**src/rtl/cpu_pkg.sv**
```systemverilog
// Shared CPU front-end types and widths.
//   ADDR_W        : PC / instruction address width
//   INSTR_W       : instruction word width
//   addr_t        : PC-sized address
//   instr_t       : instruction word
//   fetch_entry_t : one fetch buffer slot, {instr, pc}
package cpu_pkg;
  localparam int ADDR_W  = 11;
  localparam int INSTR_W = 16;

  typedef logic [ADDR_W-1:0]  addr_t;
  typedef logic [INSTR_W-1:0] instr_t;

  typedef struct packed {
    instr_t instr;
    addr_t  pc;
  } fetch_entry_t;
endpackage

```
**src/rtl/fetch_fifo.sv**
```systemverilog
// Small circular fetch buffer with a synchronous clear.
//   clk, rst : clock, async active-high reset
//   clear    : drop all entries (wins over push/pop)
//   push     : write wdata at the tail
//   pop      : retire the head
//   count    : occupied entries, 0..DEPTH
//   head     : entry at the read pointer (registered storage, no bypass)
module fetch_fifo
  import cpu_pkg::*;
#(
  parameter int  DEPTH = 2,
  parameter type T     = fetch_entry_t
) (
  input  logic                       clk,
  input  logic                       rst,
  input  logic                       clear,
  input  logic                       push,
  input  logic                       pop,
  input  T                           wdata,
  output logic [$clog2(DEPTH+1)-1:0] count,
  output T                           head
);
  localparam int CNT_W = $clog2(DEPTH+1);
  localparam int PTR_W = $clog2(DEPTH);

  T                 mem_q [DEPTH];
  logic [PTR_W-1:0] rd_ptr_q, wr_ptr_q;
  logic [CNT_W-1:0] count_q;

  always_ff @(posedge clk or posedge rst) begin
    if (rst) begin
      rd_ptr_q <= '0;
      wr_ptr_q <= '0;
      count_q  <= '0;
      for (int i = 0; i < DEPTH; i++) mem_q[i] <= '0;
    end else if (clear) begin
      // Realign rather than zero so storage stays untouched.
      rd_ptr_q <= wr_ptr_q;
      count_q  <= '0;
    end else begin
      if (push) begin
        mem_q[wr_ptr_q] <= wdata;
        wr_ptr_q        <= wr_ptr_q + PTR_W'(1);
      end
      if (pop) rd_ptr_q <= rd_ptr_q + PTR_W'(1);
      count_q <= count_q + CNT_W'(push) - CNT_W'(pop);
    end
  end

  assign count = count_q;
  assign head  = mem_q[rd_ptr_q];

  // The upstream credit scheme makes these unreachable; hitting one is a bug.
  always @(posedge clk) begin
    if (!rst && !clear) begin
      assert (!(push && count_q == CNT_W'(DEPTH)))
        else $error("fetch_fifo: push into full buffer");
      assert (!(pop && count_q == '0))
        else $error("fetch_fifo: pop from empty buffer");
    end
  end
endmodule

```
**src/rtl/instr_fetch.sv**
```systemverilog
// Fetch stage between the PC counter and the decoder.
//   clk, reset  : clock, async active-high reset
//   pc          : current PC
//   next_instr  : advance request to the PC counter (same as imem_en)
//   flush       : jump being applied; kills buffered and in-flight fetches
//   imem_en     : memory read enable
//   imem_addr   : memory read address (= pc)
//   imem_rdata  : read data, one cycle after imem_en
//   instr       : head instruction
//   instr_pc    : head instruction address
//   instr_valid : head valid
//   instr_ready : decoder accepts head
module instr_fetch
  import cpu_pkg::*;
#(
  parameter int ADDR_W  = cpu_pkg::ADDR_W,
  parameter int INSTR_W = cpu_pkg::INSTR_W,
  parameter int DEPTH   = 2
) (
  input  logic               clk,
  input  logic               reset,
  input  logic [ADDR_W-1:0]  pc,
  output logic               next_instr,
  input  logic               flush,
  output logic               imem_en,
  output logic [ADDR_W-1:0]  imem_addr,
  input  logic [INSTR_W-1:0] imem_rdata,
  output logic [INSTR_W-1:0] instr,
  output logic [ADDR_W-1:0]  instr_pc,
  output logic               instr_valid,
  input  logic               instr_ready
);
  localparam int CNT_W = $clog2(DEPTH+1);
  localparam int CW1   = CNT_W + 1;

  typedef struct packed {
    logic [INSTR_W-1:0] instr;
    logic [ADDR_W-1:0]  pc;
  } entry_t;

  logic              inflight_q, inflight_d;
  logic [ADDR_W-1:0] inflight_addr_q, inflight_addr_d;
  logic [CNT_W-1:0]  fifo_count;
  entry_t            head, wdata;
  logic              pop, push, issue;
  logic [CW1-1:0]    credit_used, credit_lim;

  assign pop = instr_valid & instr_ready;

  // count + inflight - pop < DEPTH, rearranged to avoid underflow.
  assign credit_used = CW1'(fifo_count) + CW1'(inflight_q);
  assign credit_lim  = CW1'(DEPTH) + CW1'(pop);
  assign issue       = !reset && !flush && (credit_used < credit_lim);

  assign imem_en    = issue;
  assign next_instr = issue;
  assign imem_addr  = pc;

  // Data returning in a flush cycle belongs to the killed path.
  assign push        = inflight_q & !flush;
  assign wdata.instr = imem_rdata;
  assign wdata.pc    = inflight_addr_q;

  always_comb begin
    inflight_d      = issue;
    inflight_addr_d = issue ? pc : inflight_addr_q;
  end

  always_ff @(posedge clk or posedge reset) begin
    if (reset) begin
      inflight_q      <= 1'b0;
      inflight_addr_q <= '0;
    end else begin
      inflight_q      <= inflight_d;
      inflight_addr_q <= inflight_addr_d;
    end
  end

  fetch_fifo #(.DEPTH(DEPTH), .T(entry_t)) u_fifo (
    .clk   (clk),
    .rst   (reset),
    .clear (flush),
    .push  (push),
    .pop   (pop),
    .wdata (wdata),
    .count (fifo_count),
    .head  (head)
  );

  assign instr_valid = (fifo_count != '0) && !flush;
  assign instr       = head.instr;
  assign instr_pc    = head.pc;
endmodule

```
**config.mk**
```make
export PLATFORM = asap7
export DESIGN_NAME = instr_fetch
export DESIGN_NICKNAME = d
export VERILOG_FILES = /design/src/rtl/cpu_pkg.sv /design/src/rtl/fetch_fifo.sv /design/src/rtl/instr_fetch.sv
export SDC_FILE = /design/constraint.sdc
export NUM_CORES = 1
export LEC_CHECK = 0
export BUFFER_PORTS_ARGS = -buffer_cell BUFx2_ASAP7_75t_R
export CAP_MARGIN = 5
export CORE_MARGIN = 0.5
export CORE_UTILIZATION = 61
export CORNER = TC
export DETAILED_ROUTE_END_ITERATION = 12
export GPL_ROUTABILITY_DRIVEN = 0
export GPL_TIMING_DRIVEN = 0
export PLACE_DENSITY = 0.84
export SYNTH_ARGS = -nofsm -noshare
export SYNTH_HDL_FRONTEND = slang
export SYNTH_SLANG_ARGS = --single-unit
```
**constraint.sdc**
```tcl
# times in ps, capacitances in fF
create_clock -name clk -period 540 [get_ports clk]
set_clock_uncertainty 15 [all_clocks]
set_input_delay 27 -clock clk [delete_from_list [all_inputs] [get_ports clk]]
set_output_delay 27 -clock clk [all_outputs]
set_load 2 [all_outputs]
```
==> run summary, run 1 <==
The normalized max-slew margin was 63.09%; the fraction of the mapped netlist area in simple logic gates was 16.02%. Power spread over the standard cell area amounts to 8535 nW/um2. The tools report the startpoint of the worst setup timing path as u_fifo.count[0].

The critical path start-end classification was reg2out. In this run the clock root is driven by a BUFx2_ASAP7_75t_R. After synthesis, the mean cell area works out to 0.1457 um2. Including well taps, the total number of placed cells is 560. 0 antenna diodes ended up in the layout. Once the floorplan was initialized, standard cells occupied 63.24% of the core.

The tools report the clock sink count as 70. The number of global-route vias before repair was 3721; the maximum clock frequency was 2727 MHz. The total length of routed wires is 1.085 mm. During placement, the flow inserted port buffers numbering 70. For the fill cell instance count of the final layout, the log shows 326. The tools report the number of different library cells in the post-synthesis netlist as 19. At the pin with the least slew margin, the transition time is 118.1 ps. In this run, CTS created clock tree buffers numbering 9.

Of the total synthesized cell area, the portion taken by full adders, half adders and majority gates is 0%. The standby leakage power is 52.92 nW, and the sequential share of the synthesized area is 51.60%. Across the run, the number of max-cap violations was 0. The maximum level of the CTS H-tree is 3, and the number of failing setup endpoints in the final timing report is 0. The critical path data arrival time came out at 325 ps. Detailed placement ended at an HPWL of 662.5 um. The run gives 0 as the global-route congestion overflow total.

The period utilization came out at 67.92%. Count of mapped cells out of synthesis: 353. The number of hold-slack violations in the final timing report came out at 0.

The maximum fanout count along the critical path is 10. The minimum period implied by the final worst setup slack is 366.8 ps. Summed over its instances, the top area cell type makes up 51.60% of the synthesized netlist area. In the final layout, the multi-input gates occupy 19.55 um2.

Entering global routing, the biggest net connects 27 pins. The internal portion of total power was 0.4057 mW; the worst IR drop on VDD was 2.438 mV. Registers are responsible for 41.8% of the overall power.

The detailed router finished its first iteration with 43 violations. The switching share of power came out at 31.98%. The post-route netlist has 54.55% of its cells at a drive strength greater than 1. The netlist area before placement is 51.42 um2, and the critical path required time is 498 ps. In the final timing run, aggregate negative setup slack is 0 ps. The final count of pins violating max slew was 0; the DRC violations left was 0. The run gives 1 as the count of synthesis-stage warnings from yosys. Summing all flip-flop and latch instances after layout gives 26.54 um2. The row count is 33, and the wire length of the first global-routing pass is 1.728 mm.

TritonCTS built the clock tree. The run gives 621 as the final net count. The floorplan step defined a die boundary enclosing 103.7 um2. Sorting the synthesized cells by area gives the leading types as DFFASRHQNx1_ASAP7_75t_R, OA21x2_ASAP7_75t_R, NAND2x1_ASAP7_75t_R. Count of boundary I/O pins: 72.

Clock-pin slew was measured on the worst setup and hold paths at 36 ps. Dividing the detail-routed wire length by the instance count gives 1.644 um. The overall via count from detail_route was 3964.

The standard cell core area is 81.31 um2. Compound-gate portion of the synthesized area: 21.38%. The synthesized design spends more area on one cell type than any other, namely DFFASRHQNx1_ASAP7_75t_R. The worst setup path is captured at a primary output. The die extent in y is 10.18 um, and the setup fix buffers added after clock tree synthesis is 0. In this run the deepest clock path goes through 2 buffers. The area growth from synthesis to layout is 35.89%. After the flow finishes, the layout carries non-filler instances totaling 660. The worst register-to-register path begins at u_fifo.count[0]. The run gives 3 as the count of TritonRoute iterations in the first routing pass. The die span in x was 10.18 um; the relative contribution of combinational cells to total power was 41.7%.

Per report_power, the clock group accounts for 16.4% of the total. The class of the worst hold path was in2async. The detail route stage leaves a number of antenna-violating nets equal to 0. Kind of launch point of the worst setup path: a flip-flop. The clock insertion delay at the later pin of the skew report came out at 65 ps. The run gives 13.52% as the total global routing track utilization. The mean number of vias per cell works out to 6.006. Setup repair after global routing left no endpoint under its margin. After synthesis, the largest family of logic cells by area is compound AO/OA/AOI/OAI gates.

The flip-flop and latch count after synthesis is 70, and the switching power summed over all nets is 0.1908 mW. The xor and xnor area share after synthesis is 0.6238%. The run finished with clean final reports.
## layout make-up
type | instances | share of cell area, %
clock inverter | 2 | 0.2086
tap | 66 | 2.754
buffer | 33 | 4.820
inverter | 44 | 2.775
tie | 70 | 4.381
sequential | 70 | 37.97
clock buffer | 13 | 2.024
multi-input combinational | 205 | 27.98
timing repair buffer | 157 | 17.09
## flip-flops by register name, indices dropped and copies added, names as in the netlist
signal and count:
inflight_q 1, u_fifo.rd_ptr_q 1, u_fifo.count 2, u_fifo.mem_q 54
u_fifo.wr_ptr_q 1, inflight_addr_q 11
## final timing paths
| kind | endpoint | slack [ps] | cells past startpoint |
|---|---|---|---|
| setup / recovery | next_instr | 173 | 7 |
| hold / removal | inflight_addr_q[5] | 0.7 | 4 |
| setup reg to reg | inflight_addr_q[3] | 265 | 6 |
| hold reg to reg | u_fifo.mem_q[5] | 53 | 2 |
| max in group asynchronous | u_fifo.mem_q[40] | 425 | 5 |
| min in group clk | u_fifo.wr_ptr_q | 7 | 5 |
## per-stage QoR
stage | power, mW | cell area (um2) | utilization (%) | worst slack [ps] | hold WS [ps]
2_1_floorplan | 0.4299 | 54.44 | - | 277.1 | 22.67
3_3_place_gp | 0.4751 | 61.47 | 75.60 | 253.3 | 40.32
3_5_place_dp | 0.4795 | 62.13 | 76.40 | 257.0 | 40.62
4_1_cts | 0.5918 | 69.23 | 85.14 | 181.8 | 0.4694
5_1_grt | 0.6152 | 69.88 | 85.94 | 162.4 | -0.3528
6_report | 0.5965 | 69.88 | 85.94 | 173.2 | 0.7123
## Yosys cell counts (all sizes together)
cell	number
OA21	94
DFFASRHQN	70
NAND2	67
INV	44
BUF	33
OR2	17
AO21	13
AND2	3
OR3	3
AND3	2
NOR2	2
XNOR2	2
AO22	1
AOI21	1
TIEHI	1
## cells in the final DEF, fill, tap and decap left out, drive strengths merged
| cell | count |
|---|---|
| NOR2 | 2 |
| NAND2 | 67 |
| AND2 | 3 |
| AO22 | 1 |
| OA21 | 94 |
| OR2 | 17 |
| INV | 46 |
| AND3 | 2 |
| DFFASRHQN | 70 |
| BUF | 203 |
| AO21 | 13 |
| AOI21 | 1 |
| OR3 | 3 |
| XNOR2 | 2 |
| TIEHI | 70 |
## routing by layer
layer	track usage (%)	vias up	wire, um
M1	-	1502	-
M2	32.52	2102	367
M3	27.30	316	554
M4	3.958	44	134
M5	2.933	0	29
M6	0	0	0
M7	0	-	0
## timing repair
item / CTS / global route
gates resized for setup: 0 / 0
endpoints found under the hold margin: 67 / 9
hold buffers: 76 / 9
## power by group through the flow
stage               registers, mW  clock network [mW]  logic [mW]
finish                      0.249              0.0981       0.249
global route                0.252               0.103       0.260
CTS                         0.249              0.0976       0.245
detailed placement          0.254                   0       0.226
global placement            0.253                   0       0.222
floorplan                   0.251                   0       0.179
## worst max-delay path, stage by stage, from the launching register on
cell	delay, ps
DFFASRHQNx1_ASAP7_75t_R	79
OR2x2_ASAP7_75t_R	34
AO22x2_ASAP7_75t_R	34
NAND2x1_ASAP7_75t_R	20
BUFx3_ASAP7_75t_R	32
INVx1_ASAP7_75t_R	17
BUFx2_ASAP7_75t_R	22
BUFx2_ASAP7_75t_R	21
## logic make-up (layout without fill, tap and decap cells)
| family | Yosys count | after routing |
|---|---|---|
| other cells | 1 | 70 |
| xor+xnor | 2 | 2 |
| flops | 70 | 70 |
| compound gates | 109 | 109 |
| simple gates | 94 | 94 |
| buf+inv | 77 | 249 |
Power figures use the tool's default switching activity.
==> run 2: changes to the inputs <==
Settings changed: CORE_UTILIZATION 61 to 51, PLACE_DENSITY 0.84 to 0.75.
Clock period 540 ps to 300 ps, I/O delays scaled along.
==> run 2 against run 1 <==
Critical path depth decreased by 2. Via count decreased by 1.7%. Utilization decreased by 13 points.
==> run summary, run 2 (synthesis results as in run 1) <==
The run finished with clean final reports. Once the floorplan was initialized, standard cells occupied 51.53% of the core. The worst setup path is captured at a primary output. The final route contains 3896 vias. Of the total power, registers draw 41.2%. The largest buffer count on any clock path came out at 2.

For this run, the total global-route usage over all layers was measured as 10.74%. The critical path required time was 270 ps. The first detailed-routing pass ran for 6 iterations. The power density normalized to cell area is 14960 nW/um2. The number of hold-slack violations in the final timing report is 0. STA classifies the critical path startpoint as a flip-flop. The tree is rooted in a BUFx2_ASAP7_75t_R. The period utilization was 96.73%.

The worst setup path is of the reg2out kind. The maximum clock frequency is 3446 MHz. The row count came out at 37.

72 I/O pins were placed. The final count of pins violating max slew is 0, and the switching power summed over all nets is 0.3455 mW. Setup violations remaining at the end of the flow were counted as 0.

The detail-routed net length per standard cell came out at 1.449 um. The fraction of final layout cells sized beyond drive strength 1 is 57.12%. The placed cell area is 62.36 um2, and the maximum level of the CTS H-tree is 3.

The repair_antennas step left the layout with diodes totalling 0. The worst IR drop on VDD was 5.788 mV; the mean number of vias per cell was 5.574. Ranked by flip-flop count, first place goes to u_fifo.mem_q.

Clock insertion delay at the later pin of the skew report: 64 ps. For the number of global-route vias before repair, the log shows 3860. Wires add up to 1.013 mm. The wire-length estimate of the detail-placed layout is 656.6 um. Leaving out fill and tap cells, the most frequent cell in the layout is BUFx2_ASAP7_75t_R. Clock-pin slew was measured on the worst setup and hold paths at 33 ps. Per report_power, the combinational group accounts for 42.9% of the total.

With fillers left out, the area of the finished cells amounts to 72.73 um2. Per report_power, the clock group accounts for 15.9% of the total. The global-route congestion overflow total is 0. Data arrives at the worst endpoint at 260 ps. For this run, design rule violations remaining after detail routing come to 0. The area growth from synthesis to layout is 41.42%.

TritonCTS built the clock tree. Measured against its own limit, the worst slew margin works out to 84.22%. The minimum period implied by the final worst setup slack was 290.2 ps. The first-iteration detailed-routing DRC count was 80. The core region is 99.80 um2.

At the pin with the least slew margin, the transition time is 50.51 ps. Class of the worst hold path: in2reg. In this run switching power makes up 31.76% of total power. Entering global routing, the biggest net connects 34 pins. The number of clock buffers added by TritonCTS is 9. The quantity of I/O buffers inserted on ports came out at 70.

The total of max-cap violations was 0; the internal portion of total power was 0.7423 mW. In this run the worst path has a maximum fanout of 10. The die is 11.04 um wide. CTS saw 70 sinks.

The top cell types in the final layout, fill and taps aside, are BUFx2_ASAP7_75t_R, OA21x2_ASAP7_75t_R, DFFASRHQNx1_ASAP7_75t_R, TIEHIx1_ASAP7_75t_R, NAND2x1_ASAP7_75t_R. The final net count is 651. In this run the vertical extent of the chip is 11.04 um. The overall die area was 121.9 um2; the count of antenna-violating nets left after detailed routing was 0. The first global-routing pass estimated 1.686 mm of wire. Summing internal, switching and leakage power gives 1.088 mW. The register with the most flip-flops in the layout has 54 of them. For this design the static power due to leakage is 56.44 nW.
## run 2: routing by layer
metal	track usage, %	wire length, um	up-vias
M4	2.667	82	43
M6	0	0	0
M7	0	0	-
M1	-	-	1563
M2	22.82	349	2084
M3	23.37	546	206
M5	3.711	35	0
## run 2: worst max-delay path, cell delays in order, from the launching register on
cell	delay, ps
DFFASRHQNx1_ASAP7_75t_R	63
BUFx3_ASAP7_75t_R	35
BUFx4f_ASAP7_75t_R	34
NAND2x1_ASAP7_75t_R	19
OA21x2_ASAP7_75t_R	23
BUFx2_ASAP7_75t_R	21
## run 2: power groups by stage
stage                     Combinational (mW)  Clock (mW)  Sequential, mW
after global routing                   0.490       0.182           0.453
after global placement                 0.401           0           0.456
after CTS                              0.463       0.174           0.448
final                                  0.467       0.173           0.448
after detailed placement               0.407           0           0.457
after floorplan                        0.322           0           0.452
## run 2: area by class of cell
cell class / instances / area [um2]
Buffer: 32 / 3.470
Clock buffer: 14 / 1.385
Clock inverter: 2 / 0.1458
Tap cell: 74 / 2.158
Fill cell: 516 / 27.08
Inverter: 44 / 1.983
Timing Repair Buffer: 188 / 14.38
Tie cell: 70 / 3.062
Sequential cell: 70 / 26.54
Multi-Input combinational cell: 205 / 19.61
## run 2: path summary, 6_finish.rpt
check	startpoint	endpoint	slack (ps)	depth (start not counted)
worst max-delay path	u_fifo.rd_ptr_q	instr[2]	10	5
worst min-delay path	imem_rdata[2]	u_fifo.mem_q[13]	5	5
worst min register to register	inflight_addr_q[6]	u_fifo.mem_q[6]	52	2
min in group asynchronous	reset	u_fifo.wr_ptr_q	9	6
worst max register to register	u_fifo.count[0]	u_fifo.count[1]	20	8
max in group asynchronous	reset	u_fifo.mem_q[41]	220	6
## run 2: repair_timing
item                                   in CTS  in global routing
setup buffers                               6                  1
hold buffers                              100                  9
endpoints found under the hold margin     118                 10
setup endpoints to repair                  25                 25
gates resized for setup                    12                  3
pin swaps                                   3                  3
## run 2: per-stage QoR
stage               TNS, ps  hold slack [ps]  utilization (%)  std cells  setup slack [ps]
floorplan                 0            10.67                -        422             49.14
global placement          0            28.37            61.83        566             22.35
detailed placement        0            18.14            62.48        568             27.73
CTS                 -0.6957           0.6945            72.20        690           -0.6335
global route         -4.003           0.4872            72.87        699            -1.750
finish                    0            5.169            72.87        699             9.824
==> run 3: changes to the inputs <==
Settings changed: CORE_UTILIZATION 51 to 40, PLACE_DENSITY 0.75 to 0.61.
==> run 3 against run 2 <==
Design area down 1.3%. Maximum frequency up 2.1%. Sequential share of layout area increased by 0.47 points.
==> run summary, run 3 (synthesis results as in run 1) <==
The power density normalized to cell area is 15310 nW/um2. Count of antenna-violating nets left after detailed routing: 0. For the setup slack on the worst flop-to-flop path, the log shows 41 ps.

The run gives 3683 as the number of global-route vias before repair. In this run the core area contains 41 standard-cell rows. No sink is reached through more buffers than the 2 on the longest clock path. The first TritonRoute pass finished after 2 iterations.

The worst-margin pin slew works out to 105.6 ps. Entering global routing, the biggest net connects 27 pins. Hold timing on the final database bottoms out at a slack of 6.754 ps.

Mean number of vias per cell: 5.657. The flow ran to the end, and the final reports show no timing, DRC or antenna violations. The global-route congestion overflow total came out at 0.

The period utilization works out to 94.74%. The minimum period implied by the final worst setup slack came out at 284.2 ps. Summed over all layers, the routed wires come to 1.034 mm. The worst IR drop on VDD came out at 7.193 mV. The tightest min-delay check is of the in2reg type. Final instance area: 71.81 um2.

The tools report the count of boundary I/O pins as 72. STA classifies the critical path endpoint as a primary output. Most frequent standard cell in the layout excluding fill and tap cells: BUFx2_ASAP7_75t_R.

The clock-pin slew reported for the worst setup and hold paths after clock tree synthesis works out to 20 ps. For this block, the initial DRC count from the detailed router was 76. Counting the fill cells in the layout gives 685. Power comes to 1.099 mW. In the layout the commonest cells are BUFx2_ASAP7_75t_R, OA21x2_ASAP7_75t_R, DFFASRHQNx1_ASAP7_75t_R, TIEHIx1_ASAP7_75t_R, NAND2x1_ASAP7_75t_R. For the total global routing track utilization, the log shows 8.864%.

Register bank with the most flops: u_fifo.mem_q. The worst setup path is launched from a flip-flop. The net count of the finished layout is 633.

Setup repair after global routing left no endpoint under its margin. The quantity of I/O buffers inserted on ports works out to 70. STA puts the critical path data required time at 270 ps.

The critical path start-end classification is reg2out. The maximum level of the CTS H-tree came out at 3. The standard cell core area was 124.9 um2. Overall die area: 152.2 um2. 0 antenna diodes ended up in the layout. The run gives 0 as the number of hold-slack violations in the final timing report. From synthesis to final layout, the design area changed by 39.64%. The register with the most flip-flops in the layout has 54 of them.

The footprint of the flip-flops and latches was 26.54 um2. The logs give 61 ps for the clock insertion delay at the later pin of the skew report and 254 ps for the critical path data arrival time. The tools report the CTS buffer count as 9. The analysis attributes to cell leakage a power of 55.61 nW.

The tree is rooted in a BUFx4_ASAP7_75t_R. Of the cells placed in the final design, the portion with a size suffix greater than 1 is 55.78%. Once placement finished, the instance area stood at 62.53 um2.

In the final layout, the multi-input gates occupy 19.61 um2. The die is 12.34 um tall. The initial utilization of the core area, before any placement, comes to 41.16%. Setup violations remaining at the end of the flow were counted as 0. The HPWL reported at the end of detailed placement is 677.4 um. The routed layout has 3892 vias. TritonCTS built the clock tree. The run gives 3518 MHz as the maximum clock frequency. For the total of max-cap violations, the log shows 0. The normalized max-slew margin was 67.01%. Die span in x: 12.34 um. The logs give 0 for the final count of pins violating max slew and 1.681 mm for the wire length of the first global-routing pass. Along the worst hold path, the cell count comes to 4. The logs give 70 for the clock sink count and 0 for the DRC violations left. The worst reg2reg path depth is 7, and the detail-routed net length per standard cell is 1.503 um. The maximum fanout count along the critical path was 4.
## run 3: changes by cell type in the layout (fill, tap and decap cells not counted), sizes merged
cell | before | now
INV | 46 | 44
BUF | 234 | 217
## run 3: worst paths after layout
path                                 endpoint            start
max in group asynchronous    u_fifo.mem_q[47]            reset
hold reg to reg               u_fifo.mem_q[1]  u_fifo.mem_q[1]
hold / removal                u_fifo.rd_ptr_q      instr_ready
min in group asynchronous          inflight_q            reset
setup reg to reg           inflight_addr_q[0]  u_fifo.count[0]
setup / recovery                   next_instr  u_fifo.count[0]
## run 3: through the flow
step	std cells	util (%)	TNS, ps	worst slack [ps]
after global placement	574	49.57	0	14.91
after global routing	688	57.47	0	4.832
after detailed placement	576	50.05	0	28.80
final	688	57.47	0	15.78
after CTS	688	57.43	-1.803	-1.803
after floorplan	422	-	0	49.14
## run 3: power by group
group	switching, mW	internal [mW]
registers	0.0580	0.391
clock network	0.0894	0.0995
logic	0.190	0.272
## run 3: critical path: stages, from the launching register on
cell                     delay, ps
DFFASRHQNx1_ASAP7_75t_R         67
OR2x2_ASAP7_75t_R               30
AO22x2_ASAP7_75t_R              31
NAND2x2_ASAP7_75t_R             19
INVx4_ASAP7_75t_R               11
BUFx6f_ASAP7_75t_R              17
BUFx6f_ASAP7_75t_R              16
## run 3: what timing repair did
| action | CTS | global route |
|---|---|---|
| endpoints found under the hold margin | 72 | 0 |
| hold buffers | 89 | 0 |
| setup buffers | 8 | 1 |
| pin swaps | 3 | 3 |
| setup endpoints to repair | 22 | 25 |
| gates resized for setup | 11 | 5 |
## run 3: area by class of cell
cell class	count	share of cell area (%)
buffer	32	4.873
sequential	70	36.95
tie	70	4.264
clock buffer	15	2.355
inverter	44	2.761
multi-input combinational	205	27.31
timing repair buffer	170	18.15
tap	82	3.330
## run 3: metal layers
metal / vias up / part of all wire [%] / global-route usage [%] / wire length (um)
M6: 0 / 0 / 0 / 0
M3: 181 / 50 / 18.19 / 514
M7: - / 0 / 0 / 0
M4: 45 / 7.0 / 2.252 / 72
M1: 1526 / - / - / -
M2: 2140 / 40 / 20.06 / 416
M5: 0 / 3.0 / 3.091 / 31
